### config.mk
export PLATFORM = asap7
export DESIGN_NAME = fproc_arbiter_flat
export DESIGN_NICKNAME = d
export VERILOG_FILES = /design/src/rtl/fproc_arbiter_if.sv /design/src/rtl/fproc_arbiter.sv /design/src/flat_wrapper.sv
export SDC_FILE = /design/constraint.sdc
export NUM_CORES = 1
export LEC_CHECK = 0
export ABC_AREA = 1
export BUFFER_PORTS_ARGS = -buffer_cell BUFx4_ASAP7_75t_R
export CAP_MARGIN = 40
export CELL_PAD_IN_SITES_DETAIL_PLACEMENT = 0
export CELL_PAD_IN_SITES_GLOBAL_PLACEMENT = 1
export CORE_ASPECT_RATIO = 1.25
export CORE_MARGIN = 1
export CORE_UTILIZATION = 42
export CORNER = TC
export DETAILED_ROUTE_END_ITERATION = 16
export GPL_TIMING_DRIVEN = 1
export PLACE_DENSITY_LB_ADDON = 0.05
export SLEW_MARGIN = 20
export SYNTH_ARGS = -nofsm -noshare
export SYNTH_HDL_FRONTEND = slang
export SYNTH_SLANG_ARGS = --single-unit
### constraint.sdc
# times in ps, capacitances in fF
create_clock -name clk -period 530 [get_ports clk]
set_clock_uncertainty 5 [all_clocks]
set_input_delay 53 -clock clk [delete_from_list [all_inputs] [get_ports clk]]
set_output_delay 53 -clock clk [all_outputs]
set_load 2 [all_outputs]
### src/rtl/fproc_arbiter_if.sv
// rtl/fproc_arbiter_if.sv - per-core and shared-fproc signal bundle for fproc_arbiter
//
// Purpose: groups the per-core request/return signals and the shared fproc
//   request/result signals that pass through the arbiter.
// Signals:
//   core_enable  per-core one-cycle request pulse
//   core_id      per-core request id, FPROC_ID_WIDTH bits per core
//   core_ready   per-core one-cycle result-valid pulse
//   core_data    per-core result, DATA_WIDTH bits per core
//   fp_enable    one-cycle request to the shared fproc
//   fp_id        id of the granted request
//   fp_core_sel  index of the granted core
//   fp_ready     shared fproc result valid
//   fp_data      shared fproc result
// Modports: slave = arbiter side, master = cores plus shared fproc side.
interface fproc_arbiter_if #(
  parameter int N_CORES        = 4,
  parameter int FPROC_ID_WIDTH = 8,
  parameter int DATA_WIDTH     = 32
);
  localparam int SEL_W = $clog2(N_CORES);

  logic [N_CORES-1:0]                core_enable;
  logic [N_CORES*FPROC_ID_WIDTH-1:0] core_id;
  logic [N_CORES-1:0]                core_ready;
  logic [N_CORES*DATA_WIDTH-1:0]     core_data;
  logic                              fp_enable;
  logic [FPROC_ID_WIDTH-1:0]         fp_id;
  logic [SEL_W-1:0]                  fp_core_sel;
  logic                              fp_ready;
  logic [DATA_WIDTH-1:0]             fp_data;

  modport slave (
    input  core_enable, core_id, fp_ready, fp_data,
    output core_ready, core_data, fp_enable, fp_id, fp_core_sel
  );

  modport master (
    output core_enable, core_id, fp_ready, fp_data,
    input  core_ready, core_data, fp_enable, fp_id, fp_core_sel
  );
endinterface

### src/rtl/fproc_arbiter.sv
// rtl/fproc_arbiter.sv - round-robin arbiter sharing one fproc among N_CORES cores
//
// Purpose: latches one-cycle fproc requests from each core, grants them
//   round-robin, issues one request at a time to the shared fproc, waits for
//   its result and returns it to the requesting core only.
// Ports:
//   clk          clock
//   reset        synchronous active-high reset
//   bus          fproc_arbiter_if.slave (per-core and shared-fproc signals)
//   busy         high whenever the FSM is not IDLE
//   dup_err      sticky: request from a core that already had one pending
//   timeout_err  sticky WAIT timeout flag
// Optional feature: define FPROC_ARB_TIMEOUT_EN to bound the WAIT state to
//   TIMEOUT_CYCLES cycles; without it timeout_err is tied low.
module fproc_arbiter #(
  parameter int N_CORES        = 4,
  parameter int FPROC_ID_WIDTH = 8,
  parameter int DATA_WIDTH     = 32,
  parameter int TIMEOUT_CYCLES = 1024
) (
  input  logic           clk,
  input  logic           reset,
  fproc_arbiter_if.slave bus,
  output logic           busy,
  output logic           dup_err,
  output logic           timeout_err
);
  localparam int SEL_W = $clog2(N_CORES);

  typedef enum logic [1:0] {IDLE, ISSUE, WAIT, RETURN} state_t;

  state_t                    state, state_n;
  logic [N_CORES-1:0]        pending;
  logic [FPROC_ID_WIDTH-1:0] id_reg [N_CORES];
  logic [DATA_WIDTH-1:0]     data_reg [N_CORES];
  logic [SEL_W-1:0]          last_grant;
  logic [SEL_W-1:0]          sel_q;
  logic [FPROC_ID_WIDTH-1:0] id_q;

  logic                      grant_valid;
  logic [SEL_W-1:0]          grant_idx;
  logic                      grant_take;
  logic [N_CORES-1:0]        grant_clr;
  logic [N_CORES-1:0]        pend_kept;
  logic                      ret_load;
  logic [DATA_WIDTH-1:0]     ret_data;
  logic                      wait_expired;

  // Round-robin search over the registered pending set, starting one past
  // the last grant and wrapping.
  always_comb begin
    grant_valid = 1'b0;
    grant_idx   = '0;
    for (int k = 1; k <= N_CORES; k++) begin
      if (!grant_valid && pending[(int'(last_grant) + k) % N_CORES]) begin
        grant_valid = 1'b1;
        grant_idx   = SEL_W'((int'(last_grant) + k) % N_CORES);
      end
    end
  end

  always_comb begin
    state_n    = state;
    grant_take = 1'b0;
    ret_load   = 1'b0;
    ret_data   = bus.fp_data;
    case (state)
      IDLE: begin
        if (grant_valid) begin
          grant_take = 1'b1;
          state_n    = ISSUE;
        end
      end
      // fp_ready is deliberately not looked at here: the resource never
      // answers in the same cycle it is asked.
      ISSUE: state_n = WAIT;
      WAIT: begin
        if (bus.fp_ready) begin
          ret_load = 1'b1;
          state_n  = RETURN;
        end else if (wait_expired) begin
          ret_load = 1'b1;
          ret_data = '1;
          state_n  = RETURN;
        end
      end
      RETURN:  state_n = IDLE;
      default: state_n = IDLE;
    endcase
  end

  // A grant frees its slot before capture, so a request landing in the grant
  // cycle becomes a fresh pending request rather than a duplicate.
  assign grant_clr = grant_take ? (N_CORES'(1) << grant_idx) : '0;
  assign pend_kept = pending & ~grant_clr;

  always_ff @(posedge clk) begin
    if (reset) begin
      state      <= IDLE;
      pending    <= '0;
      last_grant <= SEL_W'(N_CORES - 1);
      sel_q      <= '0;
      id_q       <= '0;
      dup_err    <= 1'b0;
      for (int i = 0; i < N_CORES; i++) begin
        id_reg[i]   <= '0;
        data_reg[i] <= '0;
      end
    end else begin
      state   <= state_n;
      pending <= pend_kept | bus.core_enable;
      if (|(bus.core_enable & pend_kept)) dup_err <= 1'b1;
      for (int i = 0; i < N_CORES; i++) begin
        if (bus.core_enable[i] && !pend_kept[i])
          id_reg[i] <= bus.core_id[i*FPROC_ID_WIDTH +: FPROC_ID_WIDTH];
      end
      if (grant_take) begin
        sel_q      <= grant_idx;
        last_grant <= grant_idx;
        id_q       <= id_reg[grant_idx];
      end
      // Loaded on the way into RETURN so the slice is valid alongside core_ready.
      if (ret_load) data_reg[sel_q] <= ret_data;
    end
  end

`ifdef FPROC_ARB_TIMEOUT_EN
  localparam int CNT_W = $clog2(TIMEOUT_CYCLES + 1);

  logic [CNT_W-1:0] wait_cnt;
  logic             timeout_q;

  always_ff @(posedge clk) begin
    if (reset) begin
      wait_cnt  <= '0;
      timeout_q <= 1'b0;
    end else begin
      if (state == ISSUE) wait_cnt <= '0;
      else if (state == WAIT) wait_cnt <= wait_cnt + CNT_W'(1);
      // A result arriving on the limit cycle wins over the timeout.
      if (wait_expired && !bus.fp_ready) timeout_q <= 1'b1;
    end
  end

  // Expires on the WAIT cycle whose increment would bring the count to the limit.
  assign wait_expired = (state == WAIT) && (wait_cnt == CNT_W'(TIMEOUT_CYCLES - 1));
  assign timeout_err  = timeout_q;
`else
  logic unused_timeout_cfg;
  assign unused_timeout_cfg = ^TIMEOUT_CYCLES;
  assign wait_expired       = 1'b0;
  assign timeout_err        = 1'b0;
`endif

  assign busy            = (state != IDLE);
  assign bus.fp_enable   = (state == ISSUE);
  assign bus.fp_id       = id_q;
  assign bus.fp_core_sel = sel_q;
  assign bus.core_ready  = (state == RETURN) ? (N_CORES'(1) << sel_q) : '0;

  for (genvar g = 0; g < N_CORES; g++) begin : g_core_data
    assign bus.core_data[g*DATA_WIDTH +: DATA_WIDTH] = data_reg[g];
  end
endmodule

### src/flat_wrapper.sv
// flat-port wrapper written by rule: the top's interface ports become plain ports
module fproc_arbiter_flat 
#(
  parameter int N_CORES        = 4,
  parameter int FPROC_ID_WIDTH = 8,
  parameter int DATA_WIDTH     = 32,
  parameter int TIMEOUT_CYCLES = 1024
)
  (clk, reset, busy, dup_err, timeout_err, bus_core_enable, bus_core_id, bus_fp_ready, bus_fp_data, bus_core_ready, bus_core_data, bus_fp_enable, bus_fp_id, bus_fp_core_sel);
  fproc_arbiter_if #(.N_CORES(N_CORES), .FPROC_ID_WIDTH(FPROC_ID_WIDTH), .DATA_WIDTH(DATA_WIDTH)) bus_i ();
  input  logic clk;
  input  logic reset;
  output logic busy;
  output logic dup_err;
  output logic timeout_err;
  input wire logic [$bits(bus_i.core_enable)-1:0] bus_core_enable;
  input wire logic [$bits(bus_i.core_id)-1:0] bus_core_id;
  input wire logic [$bits(bus_i.fp_ready)-1:0] bus_fp_ready;
  input wire logic [$bits(bus_i.fp_data)-1:0] bus_fp_data;
  output wire logic [$bits(bus_i.core_ready)-1:0] bus_core_ready;
  output wire logic [$bits(bus_i.core_data)-1:0] bus_core_data;
  output wire logic [$bits(bus_i.fp_enable)-1:0] bus_fp_enable;
  output wire logic [$bits(bus_i.fp_id)-1:0] bus_fp_id;
  output wire logic [$bits(bus_i.fp_core_sel)-1:0] bus_fp_core_sel;
  assign bus_i.core_enable = bus_core_enable;
  assign bus_i.core_id = bus_core_id;
  assign bus_i.fp_ready = bus_fp_ready;
  assign bus_i.fp_data = bus_fp_data;
  assign bus_core_ready = bus_i.core_ready;
  assign bus_core_data = bus_i.core_data;
  assign bus_fp_enable = bus_i.fp_enable;
  assign bus_fp_id = bus_i.fp_id;
  assign bus_fp_core_sel = bus_i.fp_core_sel;
  fproc_arbiter #(.N_CORES(N_CORES), .FPROC_ID_WIDTH(FPROC_ID_WIDTH), .DATA_WIDTH(DATA_WIDTH), .TIMEOUT_CYCLES(TIMEOUT_CYCLES)) u_core (.clk(clk), .reset(reset), .bus(bus_i), .busy(busy), .dup_err(dup_err), .timeout_err(timeout_err));
endmodule
## Yosys cells after proc, flatten, opt, wreduce, memory -nomap -nowiden

Memory sizes are Yosys's and may differ from the RTL's. A register that Yosys moved wholly into a read port is not among the register bits.
Index checks and enable logic that the tools add are counted.

- Register bits: 11
- Bits in writable memories: 160
- Bits of input ports: 71
- Output and inout bits: 146
- Memories kept: 2

Memories:

| memory | depth | width | rd ports | clocked after memory_dff | wr ports | line | source |
|---|---|---|---|---|---|---|---|
| u_core.data_reg | 4 | 32 | 4 | 0 | 4 | fproc_arbiter.sv:35 | `logic [DATA_WIDTH-1:0] data_reg [N_CORES];` |
| u_core.id_reg | 4 | 8 | 1 | 1 | 4 | fproc_arbiter.sv:34 | `logic [FPROC_ID_WIDTH-1:0] id_reg [N_CORES];` |

- Add/subtract/negate cells: 4
- $lt $le $gt $ge: 4
- Eq/ne operators: 5
- Shift-type cells: 2
- Multiplexer cells: 53
- Bitwise gates (word level): 12
- Reductions and logical operators: 23

Operators with widths:

| cell | number |
|---|---|
| 2-to-1 mux 1 bit | 34 |
| 2-to-1 mux 32 bit | 1 |
| 2-to-1 mux 8 bit | 4 |
| OR reduction 32 bit | 1 |
| less-than comparator 3 x 4 -> 1 bit, second input constant | 4 |
| 2-to-1 mux 2 bit | 7 |
| bitwise AND 4 bit | 2 |
| binary-select mux 1 bit (select 2 bit) | 4 |
| 2-to-1 mux 4 bit | 2 |
| case mux 2 bit (4 select lines) | 1 |
| OR reduction 2 bit | 4 |
| << shifter 1 x 2 -> 4 bit, first input constant | 2 |
| logical AND 1 bit | 7 |
| zero test 1 bit | 7 |
| adder 2 x 1 -> 2 bit, second input constant | 2 |
| adder 2 bit, second input constant | 2 |
| bitwise AND 1 bit, first input constant | 4 |
| == test 2 bit, second input constant | 2 |
| inverter 4 bit | 1 |
| OR 1 bit | 4 |
| OR 4 bit | 1 |
| OR reduction 4 bit | 1 |
| == test 2 x 1 -> 1 bit, second input constant | 1 |
| zero test 2 bit | 1 |
| 4 further kinds | 4 |

## Depth between registers and ports, before layout

Gate-level depths: netlist (run 1).

- Depth in word-level cells: 27
- Gate-level depth with buffers: 15

## Worst setup path before layout (run 1)

Ideal clock, no wire load.

- Path kind: flip-flop to flip-flop
- Start point: reg u_core.last_grant[0]
- End point: mem u_core.id_reg[2][0]
- Setup time: 20.7 ps
- Data arrival time: 365.1 ps
- Data required time: 504.3 ps
- Setup slack: 139.2 ps
- Cell stages (with the launch flop): 15
- Path buffers: 0
- Cell sequence: DFFHQNx1 -> INVx4 -> NOR2x2 -> NOR2x2 -> NAND2x2 -> INVx4 -> NAND3x2 -> NOR2x2 -> INVx2 -> OAI21x1 -> NAND2x2 -> OAI21x1 -> AOI21x1 -> NAND2x1 -> NAND2x1

RTL lines:

| item | line | source |
|---|---|---|
| start, declared | fproc_arbiter.sv:36 | `logic [SEL_W-1:0] last_grant;` |
| start signal, assigned | fproc_arbiter.sv:101 | `last_grant <= SEL_W'(N_CORES - 1);` |
| start signal, assigned | fproc_arbiter.sv:119 | `last_grant <= grant_idx;` |
| end, declared | fproc_arbiter.sv:34 |  |

==> results of run 1 <==
power by group:
part | internal, mW | leakage (nW) | switching, mW
Combinational | 0.189 | 88.4 | 0.281
Clock | 0.226 | 9.30 | 0.161
Sequential | 0.461 | 39.5 | 0.0254
Total | 0.876 | 137 | 0.467
worst register-to-register path, stage delays in order (launching register included):
cell,delay [ps]
DFFHQNx1,86
BUFx3,45
NAND2x1,21
NAND2x2,17
NAND2x2,23
INVx4,17
NAND3x2,26
NOR2x2,19
INVx2,13
OAI21x1,39
NAND2x2,28
OAI21x1,16
AOI21x1,48
NAND2x1,21
NAND2x1,15
metrics by stage:
stage                     total power [mW]  instances
after detailed placement            0.9631       1104
after floorplan                     0.8704        788
after global routing                 1.386       1223
final                                1.344       1223
after CTS                            1.349       1205
after global placement              0.9647       1104
placed cells by master, fill, tap and decap left out, drive strengths merged:
| master | Yosys | final |
|---|---|---|
| OA211 | 1 | 1 |
| AOI211 | 1 | 1 |
| XNOR2 | 1 | 1 |
| NOR2 | 36 | 36 |
| AOI21 | 22 | 22 |
| AO21 | 27 | 27 |
| TIELO | 1 | 1 |
| DFFHQN | 179 | 179 |
| NAND2 | 62 | 62 |
| INV | 212 | 219 |
| AO22 | 128 | 128 |
| CKINVDC | 0 | 2 |
| BUF | 37 | 333 |
| AND4 | 3 | 3 |
| XOR2 | 1 | 1 |
| AND2 | 2 | 2 |
| NOR3 | 1 | 1 |
| OA21 | 12 | 12 |
| NAND3 | 12 | 12 |
| OR3 | 5 | 5 |
| OAI22 | 8 | 8 |
| AND3 | 4 | 4 |
| AOI22 | 4 | 4 |
| OAI21 | 29 | 29 |
area by class of cell:
cell class,instances,area [sq um],area share [%]
clock buffers,23,5.395,3.786
clock inverters,9,1.268,0.8902
inverters,212,9.419,6.610
multi-input cells,359,41.39,29.05
flip-flops and latches,179,52.20,36.63
well taps,130,3.791,2.660
tie cells,1,0.04374,0.03070
repair buffers,310,28.99,20.34
synthesized netlist by cell type (all sizes together), types with 5 or more instances:
master,number
AO21,27
OR3,5
NOR2,36
INV,212
NAND3,12
OAI21,29
OAI22,8
OA21,12
AO22,128
NAND2,62
AOI21,22
BUF,37
DFFHQN,179
logic make-up after synthesis:
group	Yosys count	synth area share, %
buf+inv	249	11.64
compound gates	232	26.77
flops	179	49.26
simple gates	125	11.98
xor+xnor	2	0.3027
other cells	1	0.04128
worst max-delay path by stage:
stage                     depth (start not counted)             endpoint                 start  slack (ps)
after global routing                             14  u_core.id_reg[2][2]  u_core.last_grant[0]          54
after CTS                                        14  u_core.id_reg[2][2]  u_core.last_grant[0]          74
after detailed placement                         14  u_core.id_reg[2][2]  u_core.last_grant[0]          74
after global placement                           14  u_core.id_reg[2][6]  u_core.last_grant[0]          77
after floorplan                                  14  u_core.id_reg[2][0]  u_core.last_grant[0]         139
final                                            14  u_core.id_reg[2][3]  u_core.last_grant[0]          73
routing by layer:
layer,GRT usage (%),wire length [microns]
M2,20.92,1005
M3,20.73,1272
M4,3.314,182
M5,3.048,118
M6,0,0
M7,0,0
==> flow_metrics.tcl, run 1 <==
set metrics [dict create \
    clock_input_transition_at_the_sequential_cells_of_the_worst_setup_and_hold_paths_ps 19 \
    min-delay-path-class "in -> reg" \
    mappedNetlistNets 859 \
    wl_microns 2578 \
    cts_post_setup_buffers_inserted 0 \
    drt-initial-drc-count 108 \
    clock_tree_from_tritoncts "built" \
    design.core.area_sq_um 248.3 \
    cellLeakagePower_nw 137.2 \
    area_growth_pct 34.47 \
    timing.setup.tns_ps 0 \
    drive_above_1_share_pct 34.49 \
    finalHoldViolCount 0 \
    post_synth_instance_area_sq_um 106.0 \
    ir_worst_vdd_mv 2.659 \
    filler_cell_count 1333 \
    route.antenna.remaining_nets 0 \
    nets 1151 \
    whs_endpoint "u_core.id_reg[3][2]" \
    outcome "complete, no violations" \
    cp.required_ps 595 \
    grt_first_pass_wirelength_microns 3944 \
    gp_congestion 0.5579 \
    reg2reg_setup_slack_ps 73 \
    crit_slowest_cell "DFFHQNx1" \
    timing_worst_slew_pin_value_ps 209.2 \
    setup.worst_path.end_class "flip-flop" \
    cp.buffers_inverters 3 \
    global_route.overflow_total 0 \
    detail_route.wl_per_cell_microns 2.108 \
    insertedDiodeCount 0 \
    power.density_nw_per_um2 9431 \
    synth-async-reset-ratio_pct 0 \
    clkSinkCount 179 \
    floorplan.die_area_sq_um 320.2 \
    max_ffs_per_register 128 \
    slew-limit-headroom_pct 34.64 \
    synth.ff_latch_count 179 \
    pin_count_of_the_biggest_net_entering_global_routing 34 \
    synth-seq-area-share_pct 49.26 \
    post-route-drc-count 0 \
    post-dp-hpwl_microns 1839 \
    starting_density_of_the_core_pct 42.68 \
    cts-hold-fix-buffers 69 \
    drv_slew 0 \
    worst_hold_slack_ps 4.160 \
    worst_skew_pair.late_latency_ps 86 \
    via_density 6.166 \
    critical_path.max_stage_delay_ps 86 \
    ys.flop_type "DFFHQNx1" \
    post_synth_inst_count 788 \
    whs_path_depth 4 \
    path_cells "BUFx3 > NAND2x1 > NAND2x2 > NAND2x2 > INVx4 > NAND3x2 > NOR2x2 > INVx2 > OAI21x1 > NAND2x2 > OAI21x1 > AOI21x1 > NAND2x1 > NAND2x1" \
    clock_tree.root_cell "BUFx4" \
    worst_r2r_startpoint "u_core.last_grant[0]" \
    first_pass_iters 3 \
    synthDistinctLibCells 30 \
    report.final.setup_viol 0 \
    post_cts_resize_count 0 \
    max-clock-path-buffers 2 \
    utilization_pct 57.39 \
    synthTopCellsByArea "DFFHQNx1 49%, AO22x1 16%, INVx1 8.5%" \
    placementRows 65 \
    fin_crit_ps 456.9 \
    cts-buffers-inserted 17 \
    die_height_microns 19.76 \
    yosysWarnings 1 \
    final_design_area_no_fill_sq_um 142.5 \
    vias_in_the_first_global_route 7330 \
    critical-path-top-delay-family "simple AND/OR/NAND/NOR gates" \
    critPathLaunchType "flip-flop" \
    floorplan.io_pins 217 \
    reg2reg_depth 14 \
    cap_viol_max_count 0 \
    place_ws_ps 73.86 \
    syn-mean-instance-area_sq_um 0.1345 \
    port_buffers 215 \
    category_of_the_critical_setup_timing_path "reg -> reg" \
    final_min_period_over_clock_period_pct 86.21 \
    critical_path_peak_fanout 11 \
    placement.cell_area_sq_um 129.5 \
    htree_levels 4 \
    vias 7541 \
    synth_top_cell_by_area "DFFHQNx1" \
    die_x_microns 16.21 \
    worst_ep_arrival_time_ps 522 \
    grt_setup_unrepaired "no" \
    synth.top_cell.area_share_pct 49.26 \
    timing.hold.worst.start "bus_core_id[26]" \
    track_usage_pct 9.881 \
    critical_path.reg2reg.endpoint "u_core.id_reg[2][3]" \
    max_freq_mhz 2189 \
    final_critical_path_setup_slack_ps 73.07 \
]
No activity file was read; power rests on OpenSTA's default activity.
==> run 2: changes to the inputs <==
--- a/config.mk
+++ b/config.mk
@@ -15,7 +15,7 @@
 export CORE_UTILIZATION = 42
 export CORNER = TC
 export DETAILED_ROUTE_END_ITERATION = 16
-export GPL_TIMING_DRIVEN = 1
+export GPL_TIMING_DRIVEN = 0
 export PLACE_DENSITY_LB_ADDON = 0.05
 export SLEW_MARGIN = 20
 export SYNTH_ARGS = -nofsm -noshare
==> flow_metrics.tcl, run 2 (synthesized netlist as in run 1, its figures left out) <==
set metrics [dict create \
    design.core.area_sq_um 248.3 \
    clock_tree.root_cell "BUFx4" \
    cp.required_ps 596 \
    drt-initial-drc-count 102 \
    htree_levels 4 \
    clock_tree_from_tritoncts "built" \
    worst_hold_slack_ps 2.895 \
    post-route-drc-count 0 \
    cts_post_setup_buffers_inserted 0 \
    max_freq_mhz 2331 \
    route.antenna.remaining_nets 0 \
    ir_worst_vdd_mv 2.651 \
    floorplan.io_pins 217 \
    filler_cell_count 1376 \
    cellLeakagePower_nw 138.4 \
    port_buffers 215 \
    clock_input_transition_at_the_sequential_cells_of_the_worst_setup_and_hold_paths_ps 19 \
    timing.setup.tns_ps 0 \
    die_height_microns 19.76 \
    area_growth_pct 35.38 \
    grt_first_pass_wirelength_microns 3842 \
    vias 7672 \
    report.final.setup_viol 0 \
    max_ffs_per_register 128 \
    wl_m4_microns 187 \
    starting_density_of_the_core_pct 42.68 \
    finalHoldViolCount 0 \
    drv_slew 0 \
    first_pass_iters 3 \
    outcome "complete, no violations" \
    placementRows 65 \
    grt_setup_unrepaired "no" \
    worst_ep_arrival_time_ps 495 \
    timing_worst_slew_pin_value_ps 126.6 \
    drive_above_1_share_pct 35.90 \
    utilization_pct 57.77 \
    clkSinkCount 179 \
    die_x_microns 16.21 \
    pin_count_of_the_biggest_net_entering_global_routing 17 \
    route.top_layer_used "M5" \
    setup.worst_path.end_class "flip-flop" \
    via_density 6.152 \
    m3RoutedLength_microns 1283 \
    track_usage_pct 9.663 \
    min-delay-path-class "in -> reg" \
    fin_crit_ps 429.1 \
    nets 1176 \
    slew-limit-headroom_pct 60.43 \
    cts-buffers-inserted 17 \
    global_route.overflow_total 0 \
    cts-hold-fix-buffers 68 \
    reg2reg_depth 14 \
    power.density_nw_per_um2 9229 \
    whs_path_depth 4 \
    detail_route.wl_per_cell_microns 2.037 \
    cap_viol_max_count 0 \
    critical_path_peak_fanout 9 \
    vias_in_the_first_global_route 7318 \
    wl_m2_microns 967 \
    final_common_cell "BUFx4" \
    category_of_the_critical_setup_timing_path "reg -> reg" \
    post-dp-hpwl_microns 1962 \
    insertedDiodeCount 0 \
    most-common-layout-cells "216 x BUFx4, 206 x INVx1, 179 x DFFHQNx1, 128 x AO22x1, 118 x BUFx2" \
    worst_skew_pair.late_latency_ps 86 \
    floorplan.die_area_sq_um 320.2 \
    gp_congestion 0.5491 \
    wl_microns 2540 \
    max-clock-path-buffers 2 \
    critPathLaunchType "flip-flop" \
    post_cts_resize_count 0 \
    final_min_period_over_clock_period_pct 80.96 \
]
run 2: worst paths after layout:
kind | startpoint | end | slack (ps)
worst max register to register | u_core.last_grant[0] | u_core.id_reg[2][7] | 101
worst min register to register | u_core.id_reg[0][6] | u_core.id_reg[0][6] | 47
worst min-delay path | bus_core_id[28] | u_core.id_reg[3][4] | 3
worst max-delay path | u_core.last_grant[0] | u_core.id_reg[2][7] | 101
run 2: layout make-up:
cell class	count	area [sq um]	area share [%]
Clock buffer	24	4.811	3.354
Sequential cell	179	52.20	36.39
Multi-Input combinational cell	359	41.39	28.85
Timing Repair Buffer	298	27.99	19.51
Tie cell	1	0.04374	0.03049
Buffer	37	2.916	2.033
Inverter	212	9.419	6.566
Clock inverter	7	0.8894	0.6200
Tap cell	130	3.791	2.643
run 2: where the power goes:
group	switching, mW	internal, mW	leakage (nW)
Combinational	0.295	0.197	90.9
Sequential	0.0211	0.461	39.5
Clock	0.154	0.195	8.01
Total	0.470	0.854	138
run 2: critical path, cell delays in order, from the launching register on:
cell and delay, ps:
DFFHQNx1 82, INVx4 26, NAND2x2 18, NAND2x2 17, NAND2x2 23, INVx4 17, NAND3x2 26, NOR2x2 18
INVx2 10, OAI21x1 38, NAND2x2 27, OAI21x1 16, AOI21x1 48, NAND2x1 20, NAND2x1 15
run 2: stage by stage:
step           power, mW  cell area (sq um)  std cells  setup slack, ps
2_1_floorplan     0.8704              106.0        788            139.2
3_3_place_gp      0.9825              131.7       1133            101.6
5_1_grt            1.366              143.5       1247            82.81
6_report           1.324              143.5       1247            100.9
4_1_cts            1.331              142.4       1232            100.4
3_5_place_dp      0.9832              131.7       1133            100.3
run 2: layer usage:
metal  GRT usage, %  up-vias
M1                -     3158
M2            19.84     4044
M3            20.74      350
M4            3.265      120
M5            3.048        0
M6                0        0
M7                0        -
==> run 3: changes to the inputs <==
--- a/config.mk
+++ b/config.mk
@@ -12,7 +12,7 @@
 export CELL_PAD_IN_SITES_GLOBAL_PLACEMENT = 1
 export CORE_ASPECT_RATIO = 1.25
 export CORE_MARGIN = 1
-export CORE_UTILIZATION = 42
+export CORE_UTILIZATION = 38
 export CORNER = TC
 export DETAILED_ROUTE_END_ITERATION = 16
 export GPL_TIMING_DRIVEN = 0
==> constraint.sdc (replaced) <==
# times in ps, capacitances in fF
create_clock -name clk -period 350 [get_ports clk]
set_clock_uncertainty 5 [all_clocks]
set_input_delay 35 -clock clk [delete_from_list [all_inputs] [get_ports clk]]
set_output_delay 35 -clock clk [all_outputs]
set_load 2 [all_outputs]
==> flow_metrics.tcl, run 3 (synthesized netlist as in run 1, its figures left out) <==
set metrics [dict create \
    timing_worst_slew_pin_value_ps 136.9 \
    power.density_nw_per_um2 14950 \
    pin_count_of_the_biggest_net_entering_global_routing 17 \
    clock_input_transition_at_the_sequential_cells_of_the_worst_setup_and_hold_paths_ps 18 \
    floorplan.die_area_sq_um 350.1 \
    cap_viol_max_count 0 \
    area_growth_pct 47.06 \
    crit_path_frequent_cell "NAND2x2" \
    wl_m2_microns 1006 \
    route.antenna.remaining_nets 0 \
    critical_path_peak_fanout 8 \
    drive_above_1_share_pct 43.35 \
    cell_internal_power_dissipation_mw 1.559 \
    wl_m4_microns 179 \
    die_x_microns 16.94 \
    drv_slew 0 \
    fin_crit_ps 381.0 \
    die_height_microns 20.67 \
    insertedDiodeCount 0 \
    share_clk_of_total_power_pct 26.1 \
    first_pass_iters 3 \
    clkSinkCount 179 \
    worst_ep_arrival_time_ps 445 \
    final_min_period_over_clock_period_pct 108.9 \
    cts-buffers-inserted 17 \
    finalHoldViolCount 0 \
    final_design_area_no_fill_sq_um 155.8 \
    max_ffs_per_register 128 \
    critical_path.max_stage_delay_ps 79 \
    slew-limit-headroom_pct 57.23 \
    post-dp-hpwl_microns 2060 \
    final_critical_path_setup_slack_ps -31.00 \
    power.total_mw 2.329 \
    cellLeakagePower_nw 153.6 \
    seq_power_share_pct 31.4 \
    ir_worst_vdd_mv 5.081 \
    min-delay-path-class "in -> reg" \
    report.final.setup_viol 42 \
    power.combinational.fraction_pct 42.5 \
    cp.required_ps 414 \
    net-switching-power_mw 0.7706 \
    most-common-layout-cells "216 x BUFx4, 203 x INVx1, 190 x BUFx2, 178 x DFFHQNx1, 128 x AO22x1" \
    setup.worst_path.end_class "flip-flop" \
    starting_density_of_the_core_pct 38.73 \
    cp.buffers_inverters 4 \
    filler_cell_count 1501 \
    via_density 5.961 \
    outcome "complete, but fails checks" \
    gp_congestion 0.5592 \
    port_buffers 215 \
    final_common_cell "BUFx4" \
    max-clock-path-buffers 2 \
    critPathLaunchType "flip-flop" \
    floorplan.io_pins 217 \
    path_cells "INVx4 > NOR2x2 > NOR2x2 > NAND2x2 > INVx4 > NAND3x2 > BUFx3 > NAND2x1 > OAI21x1 > NAND2x2 > OAI21x1 > AOI21x1 > BUFx6f > NAND2x2 > NAND2x1" \
    clock_tree.root_cell "BUFx4" \
    timing.setup.tns_ps -1106 \
    grt_first_pass_wirelength_microns 4223 \
    worst_skew_pair.late_latency_ps 86 \
    violations "setup timing" \
    detail_route.wl_per_cell_microns 2.004 \
    nets 1292 \
    placementRows 68 \
    grt_setup_unrepaired "yes" \
    design.core.area_sq_um 273.6 \
    crit_slowest_cell "DFFHQNx2" \
    critical-path-top-delay-family "simple AND/OR/NAND/NOR gates" \
    vias 8166 \
    htree_levels 4 \
    global_route.overflow_total 0 \
    placement.cell_area_sq_um 132.2 \
    m3RoutedLength_microns 1457 \
    wl_microns 2745 \
    post-route-drc-count 0 \
    max_freq_mhz 2625 \
    clock_tree_from_tritoncts "built" \
    drt-initial-drc-count 109 \
    vias_in_the_first_global_route 7871 \
    netSwitchingFraction_pct 33.08 \
    category_of_the_critical_setup_timing_path "reg -> reg" \
    track_usage_pct 9.604 \
]
==> run 3: changes by cell type in the layout (fill, tap and decap cells not counted), moves of 2 or more <==
| cell | previous run | this run |
|---|---|---|
| BUFx10 | 20 | 17 |
| BUFx12f | 1 | 4 |
| BUFx2 | 118 | 190 |
| BUFx24 | 1 | 5 |
| BUFx3 | 2 | 34 |
| BUFx6f | 0 | 11 |
| INVx1 | 206 | 203 |
| INVx3 | 2 | 4 |
| NAND2x1 | 56 | 45 |
| NAND2x2 | 6 | 17 |
| NOR2x1 | 31 | 29 |
| NOR2x2 | 5 | 7 |
==> run 3: metrics by stage <==
step           utilization, %  cells  setup WS (ps)  hold WS [ps]
2_1_floorplan               -    788         -32.97         32.97
3_3_place_gp            48.31   1139         -75.19         47.55
3_5_place_dp            48.31   1139         -76.85         46.89
4_1_cts                 56.58   1359         -31.94       0.02297
5_1_grt                 56.95   1370         -46.55        0.2717
6_report                56.95   1370         -31.00         3.761
==> run 3: layout make-up <==
class                   instances  area, sq um  share of cell area, %
flip-flops and latches        179        52.21                  33.50
multi-input cells             359        42.15                  27.05
repair buffers                414        37.79                  24.25
inverters                     212        9.492                  6.091
clock buffers                  27        6.094                  3.911
well taps                     136        3.966                  2.545
plain buffers                  37        3.412                  2.189
clock inverters                 5       0.6707                 0.4304
tie cells                       1      0.04374                0.02807
==> run 3: repair_timing <==
| item | CTS | global route |
|---|---|---|
| cloned | 1 | 1 |
| setup buffers | 34 | 4 |
| endpoints found under the setup margin | 43 | 46 |
| resized for setup | 31 | 5 |
| pin swaps | 53 | 19 |
| hold buffers | 153 | 6 |
| hold endpoints to repair | 166 | 6 |
==> run 3: worst register-to-register path, delay by kind of cell, from the launching register on <==
family                 cells  stage delay, ps
and+or+nand+nor            8             131
buffers and inverters      4              93
DFF                        1              79
AOI/OAI and AO/OA          3              58
==> run 3: per-layer routing <==
metal  vias up  global-route usage (%)  part of all wire, %
M5           0                   2.632                  3.7
M7           -                       0                    0
M6           0                       0                    0
M3         360                   21.47                   53
M4         131                   2.943                  6.5
M2        4284                   19.33                   37
M1        3391                       -                    -
==> run 3: worst paths after layout <==
kind | from | endpoint | slack (ps) | cells after the start
max | u_core.last_grant[0] | u_core.id_reg[2][2] | -31 | 15
max reg2reg | u_core.last_grant[0] | u_core.id_reg[2][2] | -31 | 15
min | bus_core_id[10] | u_core.id_reg[1][2] | 4 | 5
min reg2reg | u_core.id_reg[0][2] | u_core.id_reg[0][2] | 46 | 1
==> run 3: power groups by stage <==
stage | combinational [mW] | clock, mW | sequential [mW]
final | 0.990 | 0.608 | 0.731
after detailed placement | 0.751 | 0 | 0.754
after global routing | 1.04 | 0.632 | 0.733
after global placement | 0.752 | 0 | 0.754
after CTS | 0.976 | 0.616 | 0.732
after floorplan | 0.586 | 0 | 0.749
